==> src/rtl/cdb_result_queue.sv <==
// Per-unit result FIFO between a functional unit's writeback port and the CDB arbiter.
// Optional combinational empty-queue bypass: define CDB_RESULT_QUEUE_BYPASS_EN.
module cdb_result_queue #(
    parameter int BW_PROCESSOR_DATA = 32,
    parameter int BW_TAG            = 6,
    parameter int DEPTH             = 4,
    parameter int BW_STALL          = 8
) (
    input  logic                         clk,
    input  logic                         rst,
    input  logic                         i_flush,
    input  logic                         i_valid,
    output logic                         i_ready,
    input  logic [BW_TAG-1:0]            i_tag,
    input  logic [BW_PROCESSOR_DATA-1:0] i_wdata,
    output logic                         o_valid,
    input  logic                         o_ready,
    output logic [BW_TAG-1:0]            o_tag,
    output logic [BW_PROCESSOR_DATA-1:0] o_wdata,
    output logic [$clog2(DEPTH):0]       o_count,
    output logic [BW_STALL-1:0]          o_stall_cycles
);

    localparam int PW = $clog2(DEPTH);
    localparam int CW = PW + 1;
    localparam int EW = BW_TAG + BW_PROCESSOR_DATA;
    localparam logic [CW-1:0] FULL = CW'(DEPTH);

    logic [EW-1:0]       mem [DEPTH];
    logic [PW-1:0]       wr_ptr;
    logic [PW-1:0]       rd_ptr;
    logic [CW-1:0]       count;
    logic [BW_STALL-1:0] stall_cnt;

    logic empty;
    logic bypass;
    logic q_pop;
    logic push;
    logic bypass_pop;

    // Handshake: a transfer happens on a rising edge where valid && ready on
    // the same side. i_ready depends only on occupancy, never on o_ready, and
    // an offered head (o_valid=1) holds tag/data until it is popped or flushed.
    assign empty   = (count == '0);
    assign i_ready = (count != FULL);

`ifdef CDB_RESULT_QUEUE_BYPASS_EN
    assign bypass = empty && i_valid && !i_flush;
`else
    assign bypass = 1'b0;
`endif

    assign o_valid    = !empty || bypass;
    assign q_pop      = !empty && o_ready;
    assign bypass_pop = bypass && o_ready;
    // A bypassed result granted in the same cycle leaves without being stored.
    assign push       = i_valid && i_ready && !bypass_pop;

    always_comb begin
        o_tag   = '0;
        o_wdata = '0;
        if (!empty) begin
            {o_tag, o_wdata} = mem[rd_ptr];
        end else if (bypass) begin
            o_tag   = i_tag;
            o_wdata = i_wdata;
        end
    end

    assign o_count        = count;
    assign o_stall_cycles = stall_cnt;

    always_ff @(posedge clk) begin
        if (push && !i_flush) begin
            mem[wr_ptr] <= {i_tag, i_wdata};
        end
    end

    always_ff @(posedge clk or posedge rst) begin
        if (rst) begin
            wr_ptr <= '0;
            rd_ptr <= '0;
            count  <= '0;
        end else if (i_flush) begin
            wr_ptr <= '0;
            rd_ptr <= '0;
            count  <= '0;
        end else begin
            if (push) begin
                wr_ptr <= wr_ptr + PW'(1);
            end
            if (q_pop) begin
                rd_ptr <= rd_ptr + PW'(1);
            end
            case ({push, q_pop})
                2'b10:   count <= count + CW'(1);
                2'b01:   count <= count - CW'(1);
                default: count <= count;
            endcase
        end
    end

    // Counts wait cycles of a stored head only; it is already zero whenever the queue empties.
    always_ff @(posedge clk or posedge rst) begin
        if (rst) begin
            stall_cnt <= '0;
        end else if (i_flush || q_pop || bypass_pop) begin
            stall_cnt <= '0;
        end else if (!empty && !o_ready && (stall_cnt != '1)) begin
            stall_cnt <= stall_cnt + BW_STALL'(1);
        end
    end

endmodule

==> config.mk <==
export PLATFORM = asap7
export DESIGN_NAME = cdb_result_queue
export DESIGN_NICKNAME = d
export VERILOG_FILES = /design/src/rtl/cdb_result_queue.sv
export SDC_FILE = /design/constraint.sdc
export NUM_CORES = 1
export LEC_CHECK = 0
export ABC_AREA = 1
export BUFFER_PORTS_ARGS = -buffer_cell BUFx4_ASAP7_75t_R
export CAP_MARGIN = 20
export CORE_MARGIN = 1
export CORE_UTILIZATION = 55
export CORNER = BC
export CTS_CLUSTER_DIAMETER = 50
export DETAILED_ROUTE_END_ITERATION = 6
export PLACE_DENSITY = 0.77
export SLEW_MARGIN = 40
export SYNTH_ARGS = -nofsm -noshare
export SYNTH_HDL_FRONTEND = slang
export SYNTH_SLANG_ARGS = --single-unit
==> constraint.sdc <==
# times in ps, capacitances in fF
create_clock -name clk -period 220 [get_ports clk]
set_input_delay 11 -clock clk [delete_from_list [all_inputs] [get_ports clk]]
set_output_delay 11 -clock clk [all_outputs]
set_load 10 [all_outputs]
After elaboration in Yosys (flattened, before gate mapping)
Memories as Yosys holds them, arrays and structs flattened.
Cells that the tools add are included.
{"block": "totals", "memories": 1, "regBits": 15, "ram_bits": 152, "out_inout_bits": 51, "input_bits": 43, "word_cells": 40}
{"block": "op_classes", "reduce_logical": 14, "n_eq_ne": 4, "n_addsub": 5, "muxes": 12}
{"name": "mem", "depth": 4, "width": 38, "read_ports": 1, "rd_ports_with_merged_regs": 0, "write_ports": 1, "line_no": "29", "rtl": "logic [EW-1:0] mem [DEPTH];"}
{"operator": "32-bit 2-to-1 mux", "count": 1}
{"operator": "8-bit 2-to-1 mux", "count": 2}
{"operator": "8-bit by 1-bit adder with 8-bit output, second input constant", "count": 1}
{"operator": "2-bit 2-to-1 mux", "count": 4}
{"operator": "8-bit != test, second input constant", "count": 1}
{"operator": "6-bit 2-to-1 mux", "count": 1}
{"operator": "3-bit case mux with 2 select lines", "count": 1}
{"operator": "2-bit nonzero test", "count": 3}
{"operator": "1-bit logical AND", "count": 5}
{"operator": "2-bit by 1-bit adder with 2-bit output, second input constant", "count": 2}
{"operator": "3-bit by 1-bit adder with 3-bit output, second input constant", "count": 1}
{"operator": "1-bit logical NOT", "count": 3}
{"operator": "3-bit logical NOT", "count": 1}
{"operator": "3-bit 2-to-1 mux", "count": 1}
{"operator": "3-bit != test, second input constant", "count": 1}
{"operator": "3-bit nonzero test", "count": 1}
{"operator": "3-bit by 1-bit subtractor with 3-bit output, second input constant", "count": 1}
{"operator": "2-bit by 1-bit equality test with 1-bit output, second input constant", "count": 1}
{"operator": "2-bit equality test, second input constant", "count": 1}
{"operator": "1-bit 2-to-1 mux", "count": 2}
{"operator": "1-bit logical OR", "count": 1}

Logic depth before layout (Yosys ltp)
Gate-level depths: netlist (run 1).
{"block": "depth", "ltp_word": 6, "ltp_mapped": 8, "depth_no_buf": 7}

Worst setup path after synthesis (run 1)
No wires, ideal clock.
{"block": "synth_timing", "kind": "register -> output", "startpoint": "reg count[2] (netlist: o_count[2])", "endpoint": "out o_wdata[17]", "arrival_time_ps": 205.8, "slack_ps": 3.2, "required_ps": 209.0, "path_stages_with_launch": 6, "n_path_buf": 2, "path_cell_list": "DFFASRHQNx1 > INVx2 > NOR2x1 > BUFx2 > BUFx2 > AOI21x1"}
{"block": "synth_between", "elab_chain_len": 2}
{"item": "start: declaration", "line_no": "32", "rtl": "logic [CW-1:0] count;"}
{"item": "start signal: assignment", "line_no": "96", "rtl": "2'b10: count <= count + CW'(1);"}
{"item": "start signal: assignment", "line_no": "97", "rtl": "2'b01: count <= count - CW'(1);"}
{"item": "start signal: assignment", "line_no": "98", "rtl": "default: count <= count;"}
{"item": "3-bit logical NOT", "line_no": "44", "rtl": "assign empty = (count == '0);"}
{"item": "32-bit 2-to-1 mux", "line_no": "62", "rtl": "if (!empty) begin"}
{"item": "end: declaration", "line_no": "19", "rtl": "output logic [BW_PROCESSOR_DATA-1:0] o_wdata,"}
No other way between the ends.

Worst setup path in the final report (run 1)
{"block": "layout_timing", "startpoint": "reg rd_ptr[1]", "endpoint": "out o_wdata[3]"}
{"block": "layout_between", "elab_chain_len": 2}
{"item": "start: declaration", "line_no": "31", "rtl": "logic [PW-1:0] rd_ptr;"}
{"item": "start signal: assignment", "line_no": "93", "rtl": "rd_ptr <= rd_ptr + PW'(1);"}
{"item": "memory read 4 x 38 bit"}
{"item": "32-bit 2-to-1 mux", "line_no": "62"}
No other way between the ends.

==> impl_results.md, run 1 <==
- Run status: complete, but fails checks
- Failing checks: negative setup slack
- Final WS setup: -24.60 ps
- Seq/Total Area, Yosys: 0.4034
- PortBufs: 93
- TritonCTS clock tree: done
- Hold Fails Final Rpt: 0
- Detailed Routing Iterations Pass 1: 4
- Crit. End Element: primary output
- VDD IR max: 12.61 mV
- Max layer used: M5
- Area leader, netlist: DFFHQNx1
- GRT Total Usage: 0.1120
- HP Start: o_ready
- Worst setup path startpoint: rd_ptr[1]
- M3 wire len: 1320 um
- Via density: 6.995
- Kind of critical path: reg2out
- Hold WC Path Type: in2reg
- Most frequent cells after synthesis: 231 x AO21x1, 174 x NAND2x1, 152 x DFFHQNx1
- WL final: 2669 um
- Clock Path Buffers: 2
- Worst r2r dst: mem[3][5]
- Starting Density: 0.5581
- Routed Antenna Nets: 0
- FF-to-FF setup slack: -2 ps
- Synth warnings: 1
- GRT Residual Overflow: 0
- Antenna cells: 0
- Maximum number of pins on one net before global-route repair: 77
- Pwr Total: 6.199 mW
- Worst hold endpoint: o_count[2]
- Vias in the first global route: 9,081
- Synthesized area: 124.0 um^2
- CTS buffer count: 17
- CTS Sinks: 167
- Synth top area share: 0.3576
- Die H: 17.01 um
- Power Dens Cells: 39,660 mW/mm^2
- Row count: 55
- Clock skew: 3.693 ps
- RePlAce Congestion: 0.5364
- Hold Crit Depth: 7
- Synth async-reset ratio: 0.08982
- Final nets: 1,309
- CP startpoint kind: flip-flop
- Iteration-0 DRC count of the detailed router: 254
- Die ar.: 289.4 um^2
- Synth Register Bits: 167
- Share of cells above drive strength 1: 0.3151
- WP data arrival: 234 ps
- Setup violators final: 41
- CORE AREA: 222.1 um^2
- LEAKAGE: 95.29 nW
- Drc violations: 0
- Worst Path Required: 209 ps
- Syn avg cell area: 0.1232 um^2
- Slew Limit Fails: 0
- Top cells by area, synth: DFFHQNx1 36%, AO21x1 16%, NAND2x1 12%
- Post-Route Setup TNS: -728.5 ps
- DRT M2 WL: 968 um
- CP Max Fanout: 39
- Max_cap viols: 0
- Die width: 17.01 um
- Cells after synthesis: 1,006
- Routed wire per std cell: 1.922 um
- Final period util: 1.112
- Fmax: 4088 MHz
- Unrepaired setup endpoints after global routing: yes
- Worst R2R Start: o_count[0]
- Crit path time final: 244.6 ps
- Vias: 9,716
- CTS clk-pin slew, worst paths: 13 ps
- I/O pin cnt: 94
- Layout area overhead: 26.10%
- Slew margin rel.: 0.6645
- Global-route wire length before repair: 4231 um
- Clock root cell: BUFx4
- Post-DP HPWL: 1505 um
- Post-synth cell types: 24
- WL M4: 317 um
- R2R cell count: 7
- Count leader, synth: AO21x1
- Clk Latency, worst-skew pair: 63 ps
- Measured slew at the worst slew-check pin: 107.4 ps
- Most used DFF post-synth: DFFHQNx1
- H-tree depth: 4
==> area by class of cell <==
class	instances	area, um^2
Sequential cell	167	50.01
Timing Repair Buffer	314	30.62
Clock inverter	8	0.7436
Fill cell	1082	65.81
Tap cell	110	3.208
Inverter	100	4.505
Clock buffer	24	4.403
Multi-Input combinational cell	651	62.17
Tie cell	15	0.6561
==> critical path, stage by stage (launching register included) <==
cell,delay [ps]
DFFASRHQNx1,46
BUFx6f,22
AO21x1,26
AO21x1,19
AOI21x1,13
BUFx6f,19
==> how the worst max path moves through the flow <==
stage / endpoint / slack (ps)
after floorplan: o_wdata[17] / 3
after global placement: mem[2][21] / 9
after detailed placement: mem[2][21] / 6
after CTS: o_wdata[0] / -20
after global routing: o_wdata[22] / -29
final: o_wdata[3] / -25
==> repair_timing <==
item,in CTS,in global routing
cloned,8,4
setup buffers,9,6
setup endpoints to repair,39,114
hold buffers,161,0
resized for setup,108,12
hold endpoints to repair,181,0
pin swaps,5,27
==> where the power goes <==
part           internal [mW]  leakage [nW]  switching, mW  total [mW]
Clock                  0.571          4.67          0.457        1.03
Sequential              1.83          24.0          0.245        2.08
Combinational           1.40          66.6           1.70        3.10
Total                   3.80          95.3           2.40        6.20
==> cell usage in the layout (no fill, tap or decap), types with 2 or more instances in the layout <==
cell type and count:
AND2x2 3, AND3x1 3, AO21x1 231, AOI21x1 49
BUFx10 18, BUFx12 2, BUFx12f 5, BUFx2 166
BUFx3 25, BUFx4 56, BUFx4f 4, BUFx6f 60
BUFx8 2, DFFASRHQNx1 15, DFFHQNx1 152, INVx1 95
INVx2 4, INVx3 2, INVx4 2, INVx5 3
INVx6 2, NAND2x1 174, NAND2x2 3, NOR2x1 14
NOR2x2 2, OA21x2 39, OAI21x1 49, OR4x1 77
TIEHIx1 15, XOR2x2 4
==> sequential cells by signal, indices dropped and copies added (netlist names) <==
register	count
o_stall_cycles	8
o_count	3
mem	152
rd_ptr	2
wr_ptr	2
==> metal layers <==
layer	track usage	vias to the layer above
M1	-	3874
M2	0.2589	5200
M3	0.2291	574
M4	0.03314	68
M5	0.02464	0
M6	0	0
M7	0	-
==> kinds of logic (layout without fill, tap and decap cells) <==
kind of cell / Yosys count / count (layout) / synth area share
simple gates: 278 / 279 / 0.2074
compound gates: 368 / 368 / 0.2873
buf+inv: 188 / 446 / 0.09633
xor+xnor: 4 / 4 / 0.005175
other cells: 1 / 15 / 0.0003529
flops: 167 / 167 / 0.4034
==> through the flow <==
step                instances  cell area [um^2]  worst slack, ps    util  hold WS, ps
detailed placement       1169             133.7            6.209  0.6020        34.17
finish                   1389             156.3           -24.60  0.7037        3.316
CTS                      1379             154.9           -20.09  0.6975       0.4614
global route             1389             156.3           -29.07  0.7037        2.130
global placement         1169             133.7            8.877  0.6020        34.02
floorplan                1020             124.6            3.219       -        15.59
No activity file was read; power rests on OpenSTA's default activity.
==> run 2: changes to the inputs <==
- CORE_MARGIN: 1 -> 1.5
==> impl_results.md, run 2 (synthesis gave the netlist of run 1 again) <==
- Run status: complete, but fails checks
- Failing checks: negative setup slack
- TritonCTS clock tree: done
- Final nets: 1,304 (-0.38%)
- Max_cap viols: 0 (unchanged)
- Vias in the first global route: 9,045 (-0.40%)
- GRT Total Usage: 0.09935 (-0.01267)
- Fmax: 4027 MHz (-1.5%)
- H-tree depth: 4 (unchanged)
- Slew Limit Fails: 0 (unchanged)
- Vias: 9,586 (-1.3%)
- Final WS setup: -28.35 ps (-3.755 ps)
- Detailed Routing Iterations Pass 1: 4 (unchanged)
- Layout area overhead: 26.16% (about the same)
- Post-DP HPWL: 1510 um (+0.33%)
- Iteration-0 DRC count of the detailed router: 217 (-15%)
- RePlAce Congestion: 0.5346 (-0.34%)
- GRT Residual Overflow: 0 (unchanged)
- Drc violations: 0 (unchanged)
- Clock skew: 3.897 ps (+0.2041 ps)
- HP Start: o_ready
- CTS buffer count: 17 (unchanged)
- Routed Antenna Nets: 0 (unchanged)
- Worst R2R Start: o_count[1]
- Non-filler cells in the finished layout: 1,383 (-0.43%)
- Die width: 18.01 um (+5.9%)
- Net Sw Power: 2.424 mW (+1.0%)
- Clock root cell: BUFx4
- Slew margin rel.: 0.5105 (-0.1539)
- Die H: 18.01 um (+5.9%)
- Reg power frac: 0.330 (-0.005)
- Unrepaired setup endpoints after global routing: yes
- Fillers: 1,087 (+0.46%)
- Clk network pwr share: 0.180 (+0.014)
- Row count: 55 (unchanged)
- CP top delay family: simple AND/OR/NAND/NOR gates
- CP Cell Sequence: NAND2x2 -> BUFx3 -> OA21x2 -> NAND2x2 -> BUFx10 -> OR4x1 -> NAND2x1
- Hold WC Path Type: in2reg
- CP bufs+invs: 2 (unchanged)
- WP data arrival: 302 ps (+68 ps)
- WL final: 2648 um (-0.79%)
- Routed wire per std cell: 1.915 um (-0.36%)
- CORE AREA: 222.1 um^2 (unchanged)
- Hold Crit Depth: 7 (unchanged)
- Maximum number of pins on one net before global-route repair: 77 (unchanged)
- Worst Path Required: 274 ps (+65 ps)
- Share of cells above drive strength 1: 0.3126 (-0.002443)
- Antenna cells: 0 (unchanged)
- Final period util: 1.129 (+0.01707)
- Hold Fails Final Rpt: 0 (unchanged)
- Pwr Total: 6.281 mW (+1.3%)
- Internal Power: 3.856 mW (+1.5%)
- Most used cell, CP: NAND2x2
- Global-route wire length before repair: 4284 um (+1.3%)
- Hold slack: 3.869 ps (+0.5524 ps)
- CP startpoint kind: flip-flop
- Crit path time final: 248.4 ps (+3.755 ps)
- VDD IR max: 15.56 mV (+23%)
- Via density: 6.931 (-0.91%)
- Worst r2r dst: mem[3][3]
- Logic pwr share: 0.490 (-0.009)
- CTS clk-pin slew, worst paths: 14 ps (about the same)
- Starting Density: 0.5581 (unchanged)
- Critical path's slowest cell: DFFASRHQNx1
- FF-to-FF setup slack: -28 ps (-27 ps)
- DP Area: 133.3 um^2 (-0.33%)
- LEAKAGE: 94.94 nW (-0.37%)
- CTS Sinks: 167 (unchanged)
- Setup violators final: 89 (+120%)
- Clk Latency, worst-skew pair: 63 ps (about the same)
- Biggest register: mem
- CP Max Fanout: 76 (+95%)
- Sw Share: 0.3860 (-0.001090)
- Clock Path Buffers: 2 (unchanged)
- I/O pin cnt: 94 (unchanged)
- Kind of critical path: reg2reg
- Placed cell count: 1,166 (-0.26%)
- R2R cell count: 7 (unchanged)
- PortBufs: 93 (unchanged)
- Final Cell Area: 156.4 um^2 (about the same)
- Power Dens Cells: 40,160 mW/mm^2 (+1.3%)
- Measured slew at the worst slew-check pin: 156.6 ps (+49.25 ps)
- Most frequent cells in the layout: 231 x AO21x1, 173 x NAND2x1, 166 x BUFx2
- Worst setup path startpoint: o_count[1]
- Max reg flops: 152 (unchanged)
- Commonest non-fill, non-tap cell in the layout: AO21x1
- Die ar.: 324.4 um^2 (+12%)
- Slowest Stage Delay on Critical Path: 49 ps (+4 ps)
- Crit. End Element: flip-flop
- Pre-CTS setup slack: 8.262 ps (+2.053 ps)
- Worst hold endpoint: o_count[2]
==> run 2: changes by cell type in the layout (fill, tap and decap cells not counted), sizes merged <==
| cell | before | now |
|---|---|---|
| CKINVDC | 0 | 2 |
| NAND2 | 177 | 176 |
| BUF | 338 | 331 |
==> run 2: metal layers <==
| metal | part of all wire | routed length (um) | vias up | global-route usage |
|---|---|---|---|---|
| M1 | - | - | 3862 | - |
| M2 | 0.38 | 1000 | 5100 | 0.2335 |
| M3 | 0.50 | 1324 | 563 | 0.2023 |
| M4 | 0.10 | 275 | 61 | 0.02735 |
| M5 | 0.018 | 48 | 0 | 0.01925 |
| M6 | 0 | 0 | 0 | 0 |
| M7 | 0 | 0 | - | 0 |
==> run 2: tightest hold or removal path: cells and delay by family <==
kind	cells	cell delay [ps]
buf+inv	3	33
compound gates	2	16
simple gates	2	19
==> run 2: power by group through the flow <==
stage                     logic, mW  clock network, mW  registers [mW]
after floorplan                2.20                  0            2.08
after global placement         2.66                  0            2.11
after detailed placement       2.67                  0            2.11
after CTS                      3.06               1.14            2.07
after global routing           3.19               1.17            2.10
final                          3.08               1.13            2.07
==> run 2: worst max-delay path by stage <==
stage                     slack [ps]  depth (start not counted)     endpoint
after floorplan                    3                          5  o_wdata[17]
final                            -28                          7    mem[3][3]
after CTS                        -12                          7   o_wdata[0]
after detailed placement           8                          6   mem[2][17]
after global routing             -22                          7  o_wdata[21]
after global placement            10                          6   mem[3][20]
==> run 2: per-stage QoR <==
step / utilization / TNS (ps)
floorplan: - / 0
global placement: 0.6001 / 0
detailed placement: 0.6001 / 0
CTS: 0.7000 / -332.4
global route: 0.7040 / -755.3
finish: 0.7040 / -1327
==> run 2: cell type report <==
type | instances | area (um^2) | share of cell area
Multi-Input combinational cell | 650 | 62.08 | 0.3970
Sequential cell | 167 | 50.01 | 0.3198
Timing Repair Buffer | 310 | 29.83 | 0.1908
Clock buffer | 21 | 4.709 | 0.03011
Inverter | 100 | 4.505 | 0.02881
Tap cell | 110 | 3.208 | 0.02051
Clock inverter | 10 | 1.385 | 0.008857
Tie cell | 15 | 0.6561 | 0.004195
==> run 2: timing repair <==
item	4_1_cts	5_1_grt
resized for setup	111	10
cloned	6	1
endpoints found under the setup margin	39	87
endpoints found under the hold margin	181	0
hold buffers	166	0
pin swaps	17	18
setup buffers	9	4
==> run 3: changes to the inputs <==
- SKIP_CTS_REPAIR_TIMING: default -> 1
==> impl_results.md, run 3 (synthesis gave the netlist of run 1 again) <==
- Run status: complete, but fails checks
- Failing checks: negative setup slack
- Die H: 18.01 um (unchanged)
- Final WS setup: -21.19 ps (+7.164 ps)
- Unrepaired setup endpoints after global routing: yes
- Most frequent cells in the layout: 231 x AO21x1, 173 x NAND2x1, 152 x DFFHQNx1
- Share of cells above drive strength 1: 0.2970 (-0.01570)
- VDD IR max: 16.12 mV (+3.6%)
- Slew margin rel.: 0.5372 (+0.02667)
- GRT Total Usage: 0.08942 (-0.009932)
- Die ar.: 324.4 um^2 (unchanged)
- RePlAce Congestion: 0.5346 (unchanged)
- CORE AREA: 222.1 um^2 (unchanged)
- Measured slew at the worst slew-check pin: 148.1 ps (-8.533 ps)
- Max_cap viols: 0 (unchanged)
- Fillers: 1,130 (+4.0%)
- Worst Path Required: 209 ps (-65 ps)
- Kind of critical path: reg2out
- Post-DP HPWL: 1510 um (unchanged)
- Crit. End Element: primary output
- Power Dens Cells: 40,180 mW/mm^2 (about the same)
- Worst R2R Start: o_count[0]
- Detailed Routing Iterations Pass 1: 3 (-1)
- LEAKAGE: 92.28 nW (-2.8%)
- Routed Antenna Nets: 0 (unchanged)
- Row count: 55 (unchanged)
- Most used cell, CP: AO21x1
- Via density: 7.009 (+1.1%)
- Slowest Stage Delay on Critical Path: 53 ps (+4 ps)
- Hold WC Path Type: in2reg
- WP data arrival: 230 ps (-72 ps)
- Critical path's slowest cell: DFFASRHQNx1
- HP Start: i_wdata[24]
- Clock root cell: BUFx4
- Max reg flops: 152 (unchanged)
- Starting Density: 0.5581 (unchanged)
- CTS clk-pin slew, worst paths: 15 ps (about the same)
- GR Util M2: 0.2174 (-0.01612)
- TritonCTS clock tree: done
- CP startpoint kind: flip-flop
- Register area: 50.01 um^2 (unchanged)
- GRT Residual Overflow: 0 (unchanged)
- Hold Fails Final Rpt: 0 (unchanged)
- Setup violators final: 38 (-57%)
- PortBufs: 93 (unchanged)
- Vias: 9,504 (-0.86%)
- M3 usage: 0.1732 (-0.02914)
- Iteration-0 DRC count of the detailed router: 225 (+3.7%)
- Crit path time final: 241.2 ps (-7.164 ps)
- Multi-input gate area: 62.08 um^2 (unchanged)
- Commonest non-fill, non-tap cell in the layout: AO21x1
- CP Max Fanout: 30 (-61%)
- Final core utilization: 0.6915 (-0.01254)
- WL final: 2575 um (-2.8%)
- Biggest register: mem
- Final period util: 1.096 (-0.03256)
- GR peak layer: M2
- Drc violations: 0 (unchanged)
- CTS Sinks: 167 (unchanged)
- Slew Limit Fails: 0 (unchanged)
- Vias in the first global route: 8,173 (-9.6%)
- CP Cell Sequence: INVx3 -> BUFx12f -> AO21x1 -> AO21x1 -> AOI21x1 -> BUFx6f
- Die width: 18.01 um (unchanged)
- I/O pin cnt: 94 (unchanged)
- Global-route wire length before repair: 3866 um (-9.8%)
- Routed wire per std cell: 1.899 um (-0.82%)
- CTS buffer count: 17 (unchanged)
- Antenna cells: 0 (unchanged)
- Maximum number of pins on one net before global-route repair: 79 (+2.6%)
- Fmax: 4146 MHz (+3.0%)
- Layout area overhead: 23.91%
- Clock Path Buffers: 2 (unchanged)
- Final nets: 1,277 (-2.1%)
- M4 Use GR: 0.03084 (+0.003494)
- H-tree depth: 4 (unchanged)
- Clk Latency, worst-skew pair: 64 ps (about the same)
- Clock skew: 4.402 ps (+0.5052 ps)
- Post-Route Setup TNS: -593.5 ps (+733.7 ps)
- Pre-CTS setup slack: 8.262 ps (unchanged)
- Worst setup path startpoint: rd_ptr[0]
## run 3: cell types whose count changed in the layout (fill, tap and decap cells not counted), moves of 3 or more
| cell | previous run | this run |
|---|---|---|
| BUFx4f | 5 | 1 |
| BUFx6f | 51 | 48 |
| BUFx10 | 20 | 17 |
| BUFx2 | 166 | 148 |
## run 3: area by class of cell
type	count	share of cell area
clock buffers	21	0.03066
clock inverters	10	0.009018
inverters	100	0.02895
multi-input cells	650	0.4042
flip-flops and latches	167	0.3256
well taps	110	0.02088
tie cells	15	0.004271
repair buffers	283	0.1765
## run 3: stage by stage
stage	area [um^2]	hold slack, ps	total power [mW]	instances
after floorplan	124.6	15.59	4.279	1020
after global placement	133.3	34.07	4.763	1166
after detailed placement	133.3	34.23	4.777	1166
after CTS	139.4	-34.70	5.888	1197
after global routing	153.6	0.5949	6.342	1356
final	153.6	1.493	6.171	1356
## run 3: routing by layer
metal	part of all wire	wire length [um]	vias to the layer above
M2	0.38	985	5108
M4	0.10	259	53
M1	-	-	3808
M3	0.50	1284	535
M7	0	0	-
M5	0.018	46	0
M6	0	0	0
## run 3: worst paths after layout
kind / cells after the start / endpoint / slack (ps)
setup / recovery: 6 / o_wdata[21] / -21
hold / removal: 5 / mem[0][24] / 1
setup reg to reg: 8 / mem[0][20] / 0.7
hold reg to reg: 1 / o_stall_cycles[3] / 42
max in group asynchronous: 8 / wr_ptr[1] / 158
min in group asynchronous: 7 / rd_ptr[0] / 15
## run 3: report_power, final
group / internal (mW) / total [mW] / leakage (nW) / switching, mW
registers: 1.83 / 2.07 / 24.0 / 0.245
clock network: 0.645 / 1.13 / 5.32 / 0.488
logic: 1.31 / 2.96 / 62.9 / 1.66
## run 3: worst max-delay path: cells and delay by family (launching register included)
family / cells / cell delay (ps)
flops: 1 / 53
buf+inv: 3 / 56
compound gates: 3 / 51
